$ cat src/rtl/gray_counter_pkg.sv
// Shared helpers for Gray-coded counters: all-ones constant and
// binary/Gray conversions sized to the widest supported counter.
package gray_pkg;

  localparam int unsigned MAX_W = 32;

  function automatic logic [MAX_W-1:0] all_ones(input int unsigned w);
    logic [63:0] t;
    t = (64'd1 << w) - 64'd1;
    return t[MAX_W-1:0];
  endfunction

  function automatic logic [MAX_W-1:0] bin2gray(input logic [MAX_W-1:0] b);
    return b ^ (b >> 1);
  endfunction

  // Each binary bit is the XOR of all Gray bits at or above it.
  function automatic logic [MAX_W-1:0] gray2bin(input logic [MAX_W-1:0] g);
    logic [MAX_W-1:0] b;
    b[MAX_W-1] = g[MAX_W-1];
    for (int i = MAX_W - 2; i >= 0; i--) begin
      b[i] = b[i+1] ^ g[i];
    end
    return b;
  endfunction

endpackage

$ cat src/rtl/gray_counter_if.sv
// Control and status bundle of the Gray counter; the counter is the slave.
interface gray_counter_if #(
  parameter int unsigned WIDTH = 4
);
  logic             En_I;
  logic             Up_I;
  logic             Load_I;
  logic [WIDTH-1:0] Load_Val_I;
  logic [WIDTH-1:0] Bin_O;
  logic [WIDTH-1:0] Gray_O;
  logic             Tc_O;
  logic             Wrap_O;

  modport master (
    output En_I, Up_I, Load_I, Load_Val_I,
    input  Bin_O, Gray_O, Tc_O, Wrap_O
  );

  modport slave (
    input  En_I, Up_I, Load_I, Load_Val_I,
    output Bin_O, Gray_O, Tc_O, Wrap_O
  );
endinterface

$ cat src/rtl/gray_counter_binary_gray.sv
// Combinational binary-to-Gray converter.
module gray_counter_binary_gray #(
  parameter int unsigned WIDTH = 4
) (
  input  logic [WIDTH-1:0] bin,
  output logic [WIDTH-1:0] gray
);
  assign gray = bin ^ (bin >> 1);
endmodule

$ cat src/rtl/gray_counter.sv
// Up/down counter holding a binary count plus a registered Gray copy,
// with load, wrap-or-saturate end handling and wrap/terminal-count flags.
module gray_counter
  import gray_pkg::*;
#(
  parameter int unsigned      WIDTH   = 4,
  parameter bit               WRAP    = 1'b1,
  parameter logic [WIDTH-1:0] RST_VAL = '0
) (
  input  logic         Clk_I,
  input  logic         Rst_n_I,
  gray_counter_if.slave bus
);

  localparam logic [WIDTH-1:0] ONES     = WIDTH'(all_ones(WIDTH));
  localparam logic [WIDTH-1:0] ONE      = WIDTH'(1);
  localparam logic [WIDTH-1:0] RST_GRAY = RST_VAL ^ (RST_VAL >> 1);

  logic [WIDTH-1:0] bin_q;
  logic [WIDTH-1:0] gray_q;
  logic             wrap_q;
  logic [WIDTH-1:0] bin_next;
  logic [WIDTH-1:0] gray_next;
  logic             wrap_next;
  logic             at_end;

  always_comb begin
    bin_next  = bin_q;
    wrap_next = 1'b0;
    at_end    = bus.Up_I ? (bin_q == ONES) : (bin_q == '0);
    if (bus.Load_I) begin
      bin_next = bus.Load_Val_I;
    end else if (bus.En_I) begin
      if (!at_end) begin
        bin_next = bus.Up_I ? (bin_q + ONE) : (bin_q - ONE);
      end else if (WRAP) begin
        bin_next  = bus.Up_I ? '0 : ONES;
        wrap_next = 1'b1;
      end
    end
  end

  // Gray register is fed from the next binary value so both registers agree every cycle.
  gray_counter_binary_gray #(.WIDTH(WIDTH)) u_conv (
    .bin  (bin_next),
    .gray (gray_next)
  );

  always_ff @(posedge Clk_I or negedge Rst_n_I) begin
    if (!Rst_n_I) begin
      bin_q  <= RST_VAL;
      gray_q <= RST_GRAY;
      wrap_q <= 1'b0;
    end else begin
      bin_q  <= bin_next;
      gray_q <= gray_next;
      wrap_q <= wrap_next;
    end
  end

  assign bus.Bin_O  = bin_q;
  assign bus.Gray_O = gray_q;
  assign bus.Wrap_O = wrap_q;
  assign bus.Tc_O   = at_end;

endmodule

$ cat src/flat_wrapper.sv
// flat-port wrapper written by rule: the top's interface ports become plain ports
module gray_counter_flat import gray_pkg::*;
#(
  parameter int unsigned      WIDTH   = 4,
  parameter bit               WRAP    = 1'b1,
  parameter logic [WIDTH-1:0] RST_VAL = '0
)
  (Clk_I, Rst_n_I, bus_En_I, bus_Up_I, bus_Load_I, bus_Load_Val_I, bus_Bin_O, bus_Gray_O, bus_Tc_O, bus_Wrap_O);
  gray_counter_if #(.WIDTH(WIDTH)) bus_i ();
  input  logic Clk_I;
  input  logic Rst_n_I;
  input wire logic [$bits(bus_i.En_I)-1:0] bus_En_I;
  input wire logic [$bits(bus_i.Up_I)-1:0] bus_Up_I;
  input wire logic [$bits(bus_i.Load_I)-1:0] bus_Load_I;
  input wire logic [$bits(bus_i.Load_Val_I)-1:0] bus_Load_Val_I;
  output wire logic [$bits(bus_i.Bin_O)-1:0] bus_Bin_O;
  output wire logic [$bits(bus_i.Gray_O)-1:0] bus_Gray_O;
  output wire logic [$bits(bus_i.Tc_O)-1:0] bus_Tc_O;
  output wire logic [$bits(bus_i.Wrap_O)-1:0] bus_Wrap_O;
  assign bus_i.En_I = bus_En_I;
  assign bus_i.Up_I = bus_Up_I;
  assign bus_i.Load_I = bus_Load_I;
  assign bus_i.Load_Val_I = bus_Load_Val_I;
  assign bus_Bin_O = bus_i.Bin_O;
  assign bus_Gray_O = bus_i.Gray_O;
  assign bus_Tc_O = bus_i.Tc_O;
  assign bus_Wrap_O = bus_i.Wrap_O;
  gray_counter #(.WIDTH(WIDTH), .WRAP(WRAP), .RST_VAL(RST_VAL)) u_core (.Clk_I(Clk_I), .Rst_n_I(Rst_n_I), .bus(bus_i));
endmodule
$ cat config.mk
export PLATFORM = ihp-sg13g2
export DESIGN_NAME = gray_counter_flat
export DESIGN_NICKNAME = d
export VERILOG_FILES = /design/src/rtl/gray_counter_pkg.sv /design/src/rtl/gray_counter_if.sv /design/src/rtl/gray_counter_binary_gray.sv /design/src/rtl/gray_counter.sv /design/src/flat_wrapper.sv
export SDC_FILE = /design/constraint.sdc
export NUM_CORES = 1
export LEC_CHECK = 0
export ABC_AREA = 1
export BUFFER_PORTS_ARGS = -buffer_cell sg13g2_buf_2
export CORE_AREA = 18 18 81 84
export CTS_CLUSTER_DIAMETER = 60
export DETAILED_ROUTE_END_ITERATION = 8
export DIE_AREA = 0 0 99 102
export PLACE_DENSITY_LB_ADDON = 0.3
export RECOVER_POWER = 100
export SLEW_MARGIN = 20
export SYNTH_ARGS = -nofsm -noshare
export SYNTH_HDL_FRONTEND = slang
export SYNTH_SLANG_ARGS = --single-unit
export TNS_END_PERCENT = 5
$ cat constraint.sdc
create_clock -name Clk_I -period 1.39 [get_ports Clk_I]
set_clock_uncertainty 0.1 [all_clocks]
set_input_delay 0.2085 -clock Clk_I [delete_from_list [all_inputs] [get_ports Clk_I]]
set_output_delay 0.2085 -clock Clk_I [all_outputs]
set_load 0.03 [all_outputs]
## After elaboration in Yosys (flattened, before gate mapping)

Index checks and enable logic that the tools add are counted.

- Flip-flop bits (word level): 9
- Bits in latches: 0
- RAM bits: 0
- Bits in read-only memories: 0
- Input port bits: 9
- Output and inout port bits: 10
- Logic and storage cells: 17
- Memories: 0

- Add/subtract/negate cells: 2
- Multipliers: 0
- Div/mod/pow operators: 0
- $lt $le $gt $ge: 0
- Equal/unequal tests: 1
- Shift operators: 0
- Muxes and demuxes: 9
- Bitwise operators: 1
- Reductions and logical operators: 1

Operator list:

| kind | number |
|---|---|
| 4-bit 2-to-1 mux | 5 |
| 4-bit by 1-bit adder with 4-bit output (second input constant) | 1 |
| 4-bit equality test (second input constant) | 1 |
| 4-bit zero test | 1 |
| 1-bit 2-to-1 mux | 4 |
| 4-bit by 1-bit subtractor with 4-bit output (second input constant) | 1 |
| 4-bit by 3-bit bitwise XOR with 4-bit output | 1 |

## Longest topological paths before layout

Gate-level depths: netlist of the first run.

- Word-level depth: 6
- Mapped depth: 11
- Depth with buffers taken out: 11

## By module

Synthesis of the first run repeated with hierarchy kept, for this count alone.

- Cell total of the unflattened synthesis: 61
- Area, all modules: 889.0 um^2

Modules (own cells, without submodules):

| module | instances | cells an instance | area each (um^2) | seq. area each (um^2) |
|---|---|---|---|---|
| gray_counter | 1 | 57 | 838.2 | 440.9 |
| gray_counter_binary_gray | 1 | 4 | 50.8 | 0.0 |

## Least setup slack after synthesis of the first run

No wires, ideal clock.

- Path kind: reg2reg
- Start point: reg u_core.bin_q[0], in the netlist u_core.bus.Bin_O[0]
- End point: reg u_core.wrap_q, in the netlist u_core.bus.Wrap_O
- Setup time: 0.121 ns
- Arrival time: 0.907 ns
- Data required time: 1.169 ns
- Setup slack: 0.262 ns
- Cell stages (with the launch flop): 4
- Buffers on the path: 0
- Period minus slack after synthesis: 1.128 ns
- Path through: dfrbpq_1 > nand3_1 > o21ai_1 > and3_1

- Longest elaborated chain between the ends: 5
- Elaborated cells between the ends (all ways): 6
- Classes of those cells: 1 x eq/ne; 4 x mux; 1 x reduce/logical

RTL lines:

| item | line | source |
|---|---|---|
| start: declaration | gray_counter.sv:19 | `logic [WIDTH-1:0] bin_q;` |
| start signal: assignment | gray_counter.sv:55 | `bin_q <= bin_next;` |
| 4-bit equality test / 4-bit zero test (equally long branches) | gray_counter.sv:30 | `at_end = bus.Up_I ? (bin_q == ONES) : (bin_q == '0);` |
| 1-bit 2-to-1 mux * | gray_counter.sv:30 |  |
| via bus_Tc_O | flat_wrapper.sv:18 | `output wire logic [$bits(bus_i.Tc_O)-1:0] bus_Tc_O;` |
| 1-bit 2-to-1 mux * | gray_counter.sv:34 | `if (!at_end) begin` |
| 1-bit 2-to-1 mux * | gray_counter.sv:33 | `end else if (bus.En_I) begin` |
| 1-bit 2-to-1 mux * | gray_counter.sv:31 | `if (bus.Load_I) begin` |
| via u_core.wrap_next | gray_counter.sv:24 | `logic wrap_next;` |
| end signal: assignment | gray_counter.sv:57 | `wrap_q <= wrap_next;` |
| end: declaration | gray_counter.sv:21 | `logic wrap_q;` |

The timed path passes the listed nets; every way through them passes the cells marked *.

## Worst setup path in the final report of the first run

- Start point: reg u_core.bin_q[0], in the netlist u_core.bus.Bin_O[0]
- End point: out bus_Tc_O

- Longest elaborated chain between the ends: 2
- Elaborated cells between the ends (all ways): 3
- Classes of those cells: 1 x eq/ne; 1 x mux; 1 x reduce/logical

RTL lines:

| item | line |
|---|---|
| 4-bit equality test / 4-bit zero test (equally long branches) | gray_counter.sv:30 |
| 1-bit 2-to-1 mux * | gray_counter.sv:30 |
| end: declaration | flat_wrapper.sv:18 |

Mark *: on every way between the ends. The rest lies on a longest branch, timed or not.

==> reports/qor.tcl, run 1 <==
set qor(vias_per_cell) 4.91
set qor(syn-instance-count) 58
set qor(cellLeakagePower_nw) 188
set qor(drtIter0Drc) 6
set qor(die_h_um) 102
set qor(grt_start_max_net_pins) 9
set qor(io_buffer_count) 18
set qor(drive_above_1_share_pct) 17.9
set qor(count_of_inserted_antenna_diode_cells) 0
set qor(netlist_area_um2) 846
set qor(worstHoldStart) {bus_Load_Val_I[3]}
set qor(max_clock_freq_mhz) 867
set qor(dp.final_hpwl_mm) 1.37
set qor(nets) 89
set qor(fanout_violations) 0
set qor(placement_rows) 17
set qor(tapCellCount) 0
set qor(average_routed_wire_per_standard_cell_um) 20.6
set qor(drt_first_pass_iters) 4
set qor(synth_top_area_cell) {dfrbpq_1}
set qor(fp.dieArea_um2) 10100
set qor(min_delay_worst_endpoint) {u_core.bus.Bin_O[3]}
set qor(floorplan.io_pins) 19
set qor(rr_endpoint) {u_core.bus.Gray_O[2]}
set qor(setup-tns-final_ps) 0
set qor(groute.usage.overall_pct) 2.47
set qor(cellInternalPower_mw) 0.439
set qor(die-width_um) 99
set qor(r2r_setup_slack_ps) 240
set qor(worst-slew-pin-transition_ps) 218
set qor(htree_num_levels) 1
set qor(cts_tree) {built}
set qor(ys.warnings.count) 1
set qor(antenna_found_initial) 0
set qor(first_global_vias) 430
set qor(power.switching_fraction_pct) 25.5
set qor(utilization_pct) 24.8
set qor(worstReg2RegStart) {u_core.bus.Bin_O[1]}
set qor(globalRouteOverflowTotal) 0
set qor(drt.antenna.violating_nets) 0
set qor(min_delay_path_depth) 3
set qor(synth.distinct_cells) 18
set qor(route.final.wire_length_mm) 1.60
set qor(crit_fanout) 6
set qor(via_count) 383
set qor(effective_utilization_at_floorplan_pct) 21.1
set qor(clockBufferDepth) 2
set qor(finalSetupViolCount) 0
set qor(reported_net_switching_power_mw) 0.151
set qor(seq_power_share_pct) 61.6
set qor(finalMaxSlewViolations) 0
set qor(worstRegToRegCells) 8
set qor(global_route.peak_usage_layer) {Metal2}
set qor(gpl_wtd_cong) 0.501
set qor(cts_made_buffers) 3
set qor(coreArea_um2) 4010
set qor(clkLatencyLatePin_ps) 150
set qor(drv.max_cap_violation_count) 0
set qor(top_area_cell_type_share_of_the_netlist_area_pct) 46.4
set qor(cts.repair.resized) 0
set qor(globalRoutemetal4Util_pct) 0
set qor(cp_data_required_time_ps) 1080
set qor(area_growth_synth_to_finish_pct) 17.6
set qor(clock_power_share_pct) 14.9
set qor(critical_path_arrival_ps) 840
set qor(power-per-cell-area_nw_per_um2) 594
set qor(p_comb_share_pct) 23.5
set qor(clk_root_buffer_cell) {buf_2}
set qor(cp-start-kind) {register}
set qor(fraction_of_the_cycle_the_final_worst_path_needs_pct) 82.9
set qor(global_route.usage.metal2_pct) 6.63
set qor(timing.hold.worst.class) {input pin to register}
set qor(postCtsHoldBufs) 0
set qor(postSynthAreaPerCell_um2) 14.6
set qor(endpoint_kind_of_the_worst_setup_timing_path) {output pin}
set qor(rsz_0062_raised_after_global_routing) {false}
set qor(clkTransAtPathRegs_ps) 50
set qor(worst-setup-path-type) {register to output pin}
set qor(synth_seq_area_share_pct) 46.4
set qor(synthesized_net_count) 67
set qor(cts.sinks) 8
set qor(route.detailed.drc) 0
set qor(power.ir.vdd_worst_mv) 3.48
set qor(metal3_usage_pct) 3.57
set qor(hold_violation_count_in_the_final_report) 0
set qor(timing.max_slew.rel_slack_pct) 91.3
set qor(run_status) {finished clean}
set qor(post-cts-setup-buffers) 0
set qor(post_synth_main_area_contributors) {dfrbpq_1 (46%), nand2_1 (8.6%), xnor2_1 (6.9%)}
set qor(final.min_clock_period_ps) 1150
set qor(grt_pass1_wl_mm) 2.64
set qor(number_of_synthesized_register_bits) 8
cell usage in the layout (no fill, tap or decap), drive strengths merged, types with 2 or more instances in the layout:
cell / count
buf: 21
nand2: 12
inv: 8
dfrbpq: 8
nor2: 6
a21oi: 6
nand3: 5
xnor2: 4
o21ai: 3
nand2b: 2
power by group through the flow:
stage                     logic, mW  registers, mW  clock network [mW]
final                         0.139          0.364              0.0877
after global routing          0.159          0.367              0.0967
after CTS                     0.153          0.366              0.0896
after detailed placement      0.153          0.370                   0
after global placement        0.154          0.369                   0
after floorplan              0.0694          0.397                   0
flip-flops by register name, summed over array words and instances, names as in the netlist:
register and count:
u_core.bus.Wrap_O 1, u_core.bus.Bin_O 4, u_core.bus.Gray_O 3
cell usage after synthesis:
cell / number
nand2_1: 10
dfrbpq_1: 8
inv_1: 7
nand3_1: 5
nor2_1: 5
a21oi_1: 4
xnor2_1: 4
o21ai_1: 3
a21oi_2: 2
nand2_2: 2
and3_1: 1
buf_1: 1
inv_4: 1
nand2b_1: 1
nand2b_2: 1
nor2_2: 1
nor2b_1: 1
xor2_1: 1
critical path, stage by stage, from the launching register on:
cell and delay (ps):
dfrbpq_1 260, nand3_1 110, o21ai_1 130, buf_1 190
through the flow:
stage          instance area (µm²)  worst slack (ps)  total power, mW  instances  hold slack (ps)
6_report                       994               237            0.590         78              162
5_1_grt                        994              97.8            0.623         78              164
4_1_cts                       1030               219            0.609         78              155
3_5_place_dp                  1000               270            0.523         75              316
3_3_place_gp                  1000               249            0.523         75              317
2_1_floorplan                  846               262            0.467         58              204
final cells by class:
cell class,count,area [µm²]
fillers,302,3020
flip-flops and latches,8,392
multi-input cells,41,388
repair buffers,18,143
inverters,8,43.5
clock buffers,3,27.2
cells by family after synthesis:
family | share of synthesized area (%)
buf+inv | 6.65
flops | 46.4
xor+xnor | 8.58
compound gates | 10.9
simple gates | 27.5
routing by layer:
metal / wire (µm) / part of all wire (%)
Metal2: 980 / 61
Metal3: 623 / 39
Metal4: 0 / 0
Metal5: 0 / 0
worst max path at each step:
stage,slack (ps),end,startpoint,depth (start not counted)
after CTS,220,bus_Tc_O,u_core.bus.Bin_O[0],3
after floorplan,260,u_core.bus.Wrap_O,u_core.bus.Bin_O[0],3
final,240,bus_Tc_O,u_core.bus.Bin_O[0],3
after detailed placement,270,u_core.bus.Gray_O[1],bus_Up_I,7
after global routing,100,u_core.bus.Gray_O[2],u_core.bus.Bin_O[1],8
after global placement,250,u_core.bus.Gray_O[1],bus_Up_I,7
No activity file was read; power rests on OpenSTA's default activity.
==> run 2, diff against run 1 <==
==> constraint.sdc (replaced) <==
create_clock -name Clk_I -period 1.15 [get_ports Clk_I]
set_clock_uncertainty 0.1 [all_clocks]
set_input_delay 0.1725 -clock Clk_I [delete_from_list [all_inputs] [get_ports Clk_I]]
set_output_delay 0.1725 -clock Clk_I [all_outputs]
set_load 0.03 [all_outputs]
==> run 2 against run 1 <==
Sequential power grew 20%; first-iteration DRC count grew to 4.3 times the previous value; global-route usage up 0.14 points; cell area is 5.1% higher; register-to-register slack worse by 110 ps; via count rose by 1.8%; flip-flop and latch count is the same; critical path type unchanged; largest power group unchanged; clock-buffer cell count did not move; highest routed layer unchanged; utilization rose by 1.3 points; die area unchanged; sequential share of layout area is 1.7 points lower.
==> reports/qor.tcl, run 2 (synthesis gave the netlist of run 1 again) <==
set qor(cp-start-kind) {register}
set qor(clockBufferDepth) 2
set qor(metal3RoutedLength_um) 661
set qor(clk_root_buffer_cell) {buf_2}
set qor(critPathTopFamily) {buffers and inverters}
set qor(io_buffer_count) 18
set qor(worst-slew-pin-transition_ps) 225
set qor(post-route-worst-setup-slack_ps) 67.7
set qor(crit_path_frequent_cell) {buf_2}
set qor(grt_pass1_wl_mm) 2.85
set qor(longest_individual_stage_delay_on_the_worst_path_ps) 210
set qor(critPathSlowestCell) {dfrbpq_1}
set qor(final.min_clock_period_ps) 1080
set qor(dpl.cell_count) 78
set qor(first_global_vias) 443
set qor(via_count) 390
set qor(timing.hold.worst.class) {input pin to register}
set qor(critical_path_arrival_ps) 810
set qor(timing.max_slew.rel_slack_pct) 91.0
set qor(floorplan.io_pins) 19
set qor(finalMaxSlewViolations) 0
set qor(effective_utilization_at_floorplan_pct) 21.1
set qor(run_status) {finished clean}
set qor(layout.cells.most_common_list) {buf_2 (13), buf_1 (12), nand2_1 (10)}
set qor(postCtsHoldBufs) 0
set qor(cts.sinks) 8
set qor(groute.usage.overall_pct) 2.61
set qor(die-width_um) 99
set qor(metal4_routed_wl_um) 0
set qor(vias_per_cell) 4.76
set qor(route.layer.metal2.wl_mm) 1.06
set qor(utilization_pct) 26.1
set qor(cellLeakagePower_nw) 187
set qor(drv.max_cap_violation_count) 0
set qor(grt_start_max_net_pins) 9
set qor(final-seq-area_um2) 394
set qor(layout.filler_cells) 299
set qor(cts_made_buffers) 3
set qor(route.final.wire_length_mm) 1.72
set qor(globalRouteOverflowTotal) 0
set qor(die_h_um) 102
set qor(fp.dieArea_um2) 10100
set qor(min_delay_path_depth) 2
set qor(worstSetupPathDepth) 4
set qor(endpoint_kind_of_the_worst_setup_timing_path) {output pin}
set qor(hold_violation_count_in_the_final_report) 0
set qor(clkLatencyLatePin_ps) 150
set qor(drive_above_1_share_pct) 25.6
set qor(area_of_combinational_cells_with_multiple_inputs_um2) 397
set qor(count_of_inserted_antenna_diode_cells) 0
set qor(max_clock_freq_mhz) 924
set qor(cts_tree) {built}
set qor(detailedPlace.worstSlack_ps) 64.7
set qor(cp.buffers_inverters) 2
set qor(power-per-cell-area_nw_per_um2) 699
set qor(largest_register_ff_count) 4
set qor(fanout_violations) 0
set qor(htree_num_levels) 1
set qor(drt.antenna.violating_nets) 0
set qor(worst-setup-path-type) {register to output pin}
set qor(average_routed_wire_per_standard_cell_um) 21.0
set qor(drt_first_pass_iters) 3
set qor(fraction_of_the_cycle_the_final_worst_path_needs_pct) 94.1
set qor(gpl_wtd_cong) 0.510
set qor(antenna_found_initial) 0
set qor(non_filler_cells_final) 82
set qor(cp_data_required_time_ps) 880
set qor(finalSetupViolCount) 0
set qor(area_growth_synth_to_finish_pct) 23.6
set qor(drtIter0Drc) 26
set qor(clkTransAtPathRegs_ps) 50
set qor(nets) 93
set qor(coreArea_um2) 4010
set qor(power.ir.vdd_worst_mv) 1.59
set qor(tapCellCount) 0
set qor(worstRegToRegCells) 7
set qor(layout_commonest_cell) {buf_2}
set qor(series_of_cell_instances_along_the_critical_path) {buf_2 > nand3_1 > o21ai_1 > buf_2}
set qor(placement_rows) 17
set qor(dp.final_hpwl_mm) 1.46
set qor(route.detailed.drc) 0
set qor(crit_fanout) 3
[run 2: path summary, 6_finish.rpt]
path | slack (ps) | endpoint | startpoint
min in group asynchronous | 270 | u_core.bus.Bin_O[2] | Rst_n_I
worst max-delay path | 70 | bus_Tc_O | u_core.bus.Bin_O[1]
worst max register to register | 130 | u_core.bus.Gray_O[1] | u_core.bus.Bin_O[1]
worst min register to register | 380 | u_core.bus.Bin_O[3] | u_core.bus.Bin_O[3]
worst min-delay path | 120 | u_core.bus.Wrap_O | bus_En_I
max in group asynchronous | 650 | u_core.bus.Bin_O[1] | Rst_n_I
[run 2: final cells by class]
| class | instances | share of cell area (%) |
|---|---|---|
| clock buffer | 3 | 2.60 |
| inverter | 8 | 4.69 |
| multi-input combinational | 41 | 38.0 |
| sequential | 8 | 37.7 |
| timing repair buffer | 22 | 17.0 |
[run 2: timing repair]
action	in CTS	in global routing
endpoints found under the setup margin	0	1
gates resized for setup	0	3
setup buffers	0	1
[run 2: stage by stage]
step                power [mW]  hold slack (ps)  instance area, µm²  setup TNS, ps
finish                   0.731              123                1050              0
global route             0.776              121                1050         -0.565
CTS                      0.748              117                1050              0
detailed placement       0.638              281                1020              0
global placement         0.638              284                1020              0
floorplan                0.564              168                 846              0
[run 2: per-layer routing]
metal | track usage (%) | part of all wire [%] | vias up
Metal1 | - | - | 236
Metal2 | 7.01 | 62 | 154
Metal3 | 3.75 | 38 | 0
Metal4 | 0 | 0 | 0
Metal5 | 0 | 0 | -
[run 2: worst register-to-register path: cells and delay by family, from the launching register on]
kind,cells,stage delay (ps)
flip-flops,1,210
buffers and inverters,1,40
XOR/XNOR,2,230
AO/OA/AOI/OAI,2,160
AND/OR/NAND/NOR,2,140
[run 2: where the power goes]
part	switching (mW)	total [mW]	internal, mW
combinational	0.118	0.186	0.0676
sequential	0.0145	0.436	0.421
clock	0.0574	0.109	0.0515
total	0.190	0.731	0.541
==> run 3, diff against run 2 <==
--- a/config.mk
+++ b/config.mk
@@ -11,6 +11,8 @@
 export CTS_CLUSTER_DIAMETER = 60
 export DETAILED_ROUTE_END_ITERATION = 8
 export DIE_AREA = 0 0 99 102
+export GPL_TIMING_DRIVEN = 0
+export MAX_ROUTING_LAYER = Metal4
 export PLACE_DENSITY_LB_ADDON = 0.3
 export RECOVER_POWER = 100
 export SLEW_MARGIN = 20
==> run 3 against run 2 <==
Total power is 0.50% higher; register-to-register slack worse by 30 ps; critical path depth stayed put; fmax is 1.7% higher.
==> reports/qor.tcl, run 3 (synthesis gave the netlist of run 1 again) <==
set qor(fanout_violations) 0
set qor(finalMaxSlewViolations) 0
set qor(cts_made_buffers) 3
set qor(die-width_um) 99
set qor(clk_root_buffer_cell) {buf_2}
set qor(drv.max_cap_violation_count) 0
set qor(grt_pass1_wl_mm) 2.69
set qor(drt_first_pass_iters) 2
set qor(global_route.usage.metal2_pct) 6.58
set qor(cts.sinks) 8
set qor(dp.final_hpwl_mm) 1.35
set qor(metal3_usage_pct) 3.75
set qor(min_delay_path_depth) 2
set qor(hold-worst-slack_ps) 118
set qor(power_mw) 0.734
set qor(finalSetupViolCount) 0
set qor(power-per-cell-area_nw_per_um2) 695
set qor(run_status) {finished clean}
set qor(groute.usage.overall_pct) 3.47
set qor(layout_commonest_cell) {buf_2}
set qor(antenna_found_initial) 0
set qor(vias_per_cell) 4.83
set qor(route.final.wire_length_mm) 1.62
set qor(area_growth_synth_to_finish_pct) 24.9
set qor(worst-setup-path-type) {register to output pin}
set qor(fp.dieArea_um2) 10100
set qor(grt_start_max_net_pins) 9
set qor(nets) 93
set qor(htree_num_levels) 1
set qor(endpoint_kind_of_the_worst_setup_timing_path) {output pin}
set qor(metal3RoutedLength_um) 633
set qor(hold_violation_count_in_the_final_report) 0
set qor(r2r_setup_slack_ps) 100
set qor(route.detailed.drc) 0
set qor(floorplan.io_pins) 19
set qor(timing.hold.worst.class) {input pin to register}
set qor(metal4_routed_wl_um) 0
set qor(drtIter0Drc) 20
set qor(tapCellCount) 0
set qor(worstHoldStart) {bus_En_I}
set qor(drt.antenna.violating_nets) 0
set qor(largest_register_ff_count) 4
set qor(placement_rows) 17
set qor(final.min_clock_period_ps) 1060
set qor(die_h_um) 102
set qor(effective_utilization_at_floorplan_pct) 21.1
set qor(worst-slew-pin-transition_ps) 213
set qor(crit_fanout) 4
set qor(globalRoutemetal4Util_pct) 0
set qor(timing.max_slew.rel_slack_pct) 91.5
set qor(min_delay_worst_endpoint) {u_core.bus.Wrap_O}
set qor(final-seq-area_um2) 397
set qor(drive_above_1_share_pct) 32.9
set qor(count_of_inserted_antenna_diode_cells) 0
set qor(route.layer.metal2.wl_um) 990
set qor(clkLatencyLatePin_ps) 150
set qor(cts_tree) {built}
set qor(worstReg2RegStart) {u_core.bus.Bin_O[1]}
set qor(area_of_combinational_cells_with_multiple_inputs_um2) 397
set qor(via_count) 396
set qor(cp_data_required_time_ps) 880
set qor(max_clock_freq_mhz) 939
set qor(clockBufferDepth) 2
set qor(layout.cells.most_common_list) {buf_2 (16), nand2_1 (10), buf_1 (9)}
set qor(cp-start-kind) {register}
set qor(setup-tns-final_ps) 0
set qor(coreArea_um2) 4010
set qor(non_filler_cells_final) 82
set qor(worstRegToRegCells) 8
set qor(power.ir.vdd_worst_mv) 2.59
set qor(detailedPlace.worstSlack_ps) 66.3
set qor(first_global_vias) 431
set qor(utilization_pct) 26.3
set qor(clkTransAtPathRegs_ps) 40
set qor(final_cell_area_um2) 1060
set qor(rsz_0062_raised_after_global_routing) {true}
set qor(dpl.cell_count) 76
set qor(layout.filler_cells) 295
set qor(fraction_of_the_cycle_the_final_worst_path_needs_pct) 92.6
set qor(io_buffer_count) 18
set qor(postCtsHoldBufs) 0
set qor(globalRouteOverflowTotal) 0
set qor(post-route-worst-setup-slack_ps) 85.6
set qor(gpl_wtd_cong) 0.629
set qor(critical_path_arrival_ps) 790
set qor(total_cell_area_at_the_placement_stage_um2) 1010
set qor(global_route.peak_usage_layer) {Metal2}
set qor(cellLeakagePower_nw) 186
set qor(average_routed_wire_per_standard_cell_um) 19.8
set qor(rr_endpoint) {u_core.bus.Gray_O[2]}
==> run 3: cell types whose count changed in the layout (fill, tap and decap cells not counted) <==
cell	delta
dfrbpq_1	-2
buf_2	+3
inv_1	-1
buf_1	-3
inv_2	+1
dfrbpq_2	+2
==> run 3: how the worst max path moves through the flow <==
stage	from	to	slack, ps	cells after the start
6_report	u_core.bus.Bin_O[1]	bus_Tc_O	90	4
5_1_grt	u_core.bus.Bin_O[1]	u_core.bus.Gray_O[2]	-30	8
4_1_cts	u_core.bus.Bin_O[0]	bus_Tc_O	50	3
3_5_place_dp	bus_Up_I	u_core.bus.Gray_O[2]	70	8
3_3_place_gp	bus_Up_I	u_core.bus.Gray_O[2]	70	8
2_1_floorplan	u_core.bus.Bin_O[0]	u_core.bus.Wrap_O	20	3
==> run 3: cell type report <==
class / count / area share, %
plain buffers: 1 / 0.687
repair buffers: 21 / 16.7
inverters: 8 / 4.81
multi-input cells: 41 / 37.6
flip-flops and latches: 8 / 37.6
clock buffers: 3 / 2.58
==> run 3: report_power, final <==
group | switching [mW] | internal, mW
Combinational | 0.114 | 0.0708
Sequential | 0.0201 | 0.425
Clock | 0.0538 | 0.0514
==> run 3: critical path, cell delays in order (launching register included) <==
cell,delay (ps)
dfrbpq_2,220
buf_1,80
nand3_1,70
o21ai_1,120
buf_2,150
==> run 3: repair_timing <==
item	4_1_cts	5_1_grt
setup endpoints to repair	0	4
gates resized for setup	0	4
setup buffers	0	3
==> run 3: layer usage <==
| layer | vias to the layer above | part of all wire (%) |
|---|---|---|
| Metal1 | 237 | - |
| Metal2 | 159 | 61 |
| Metal3 | 0 | 39 |
| Metal4 | 0 | 0 |
| Metal5 | - | 0 |
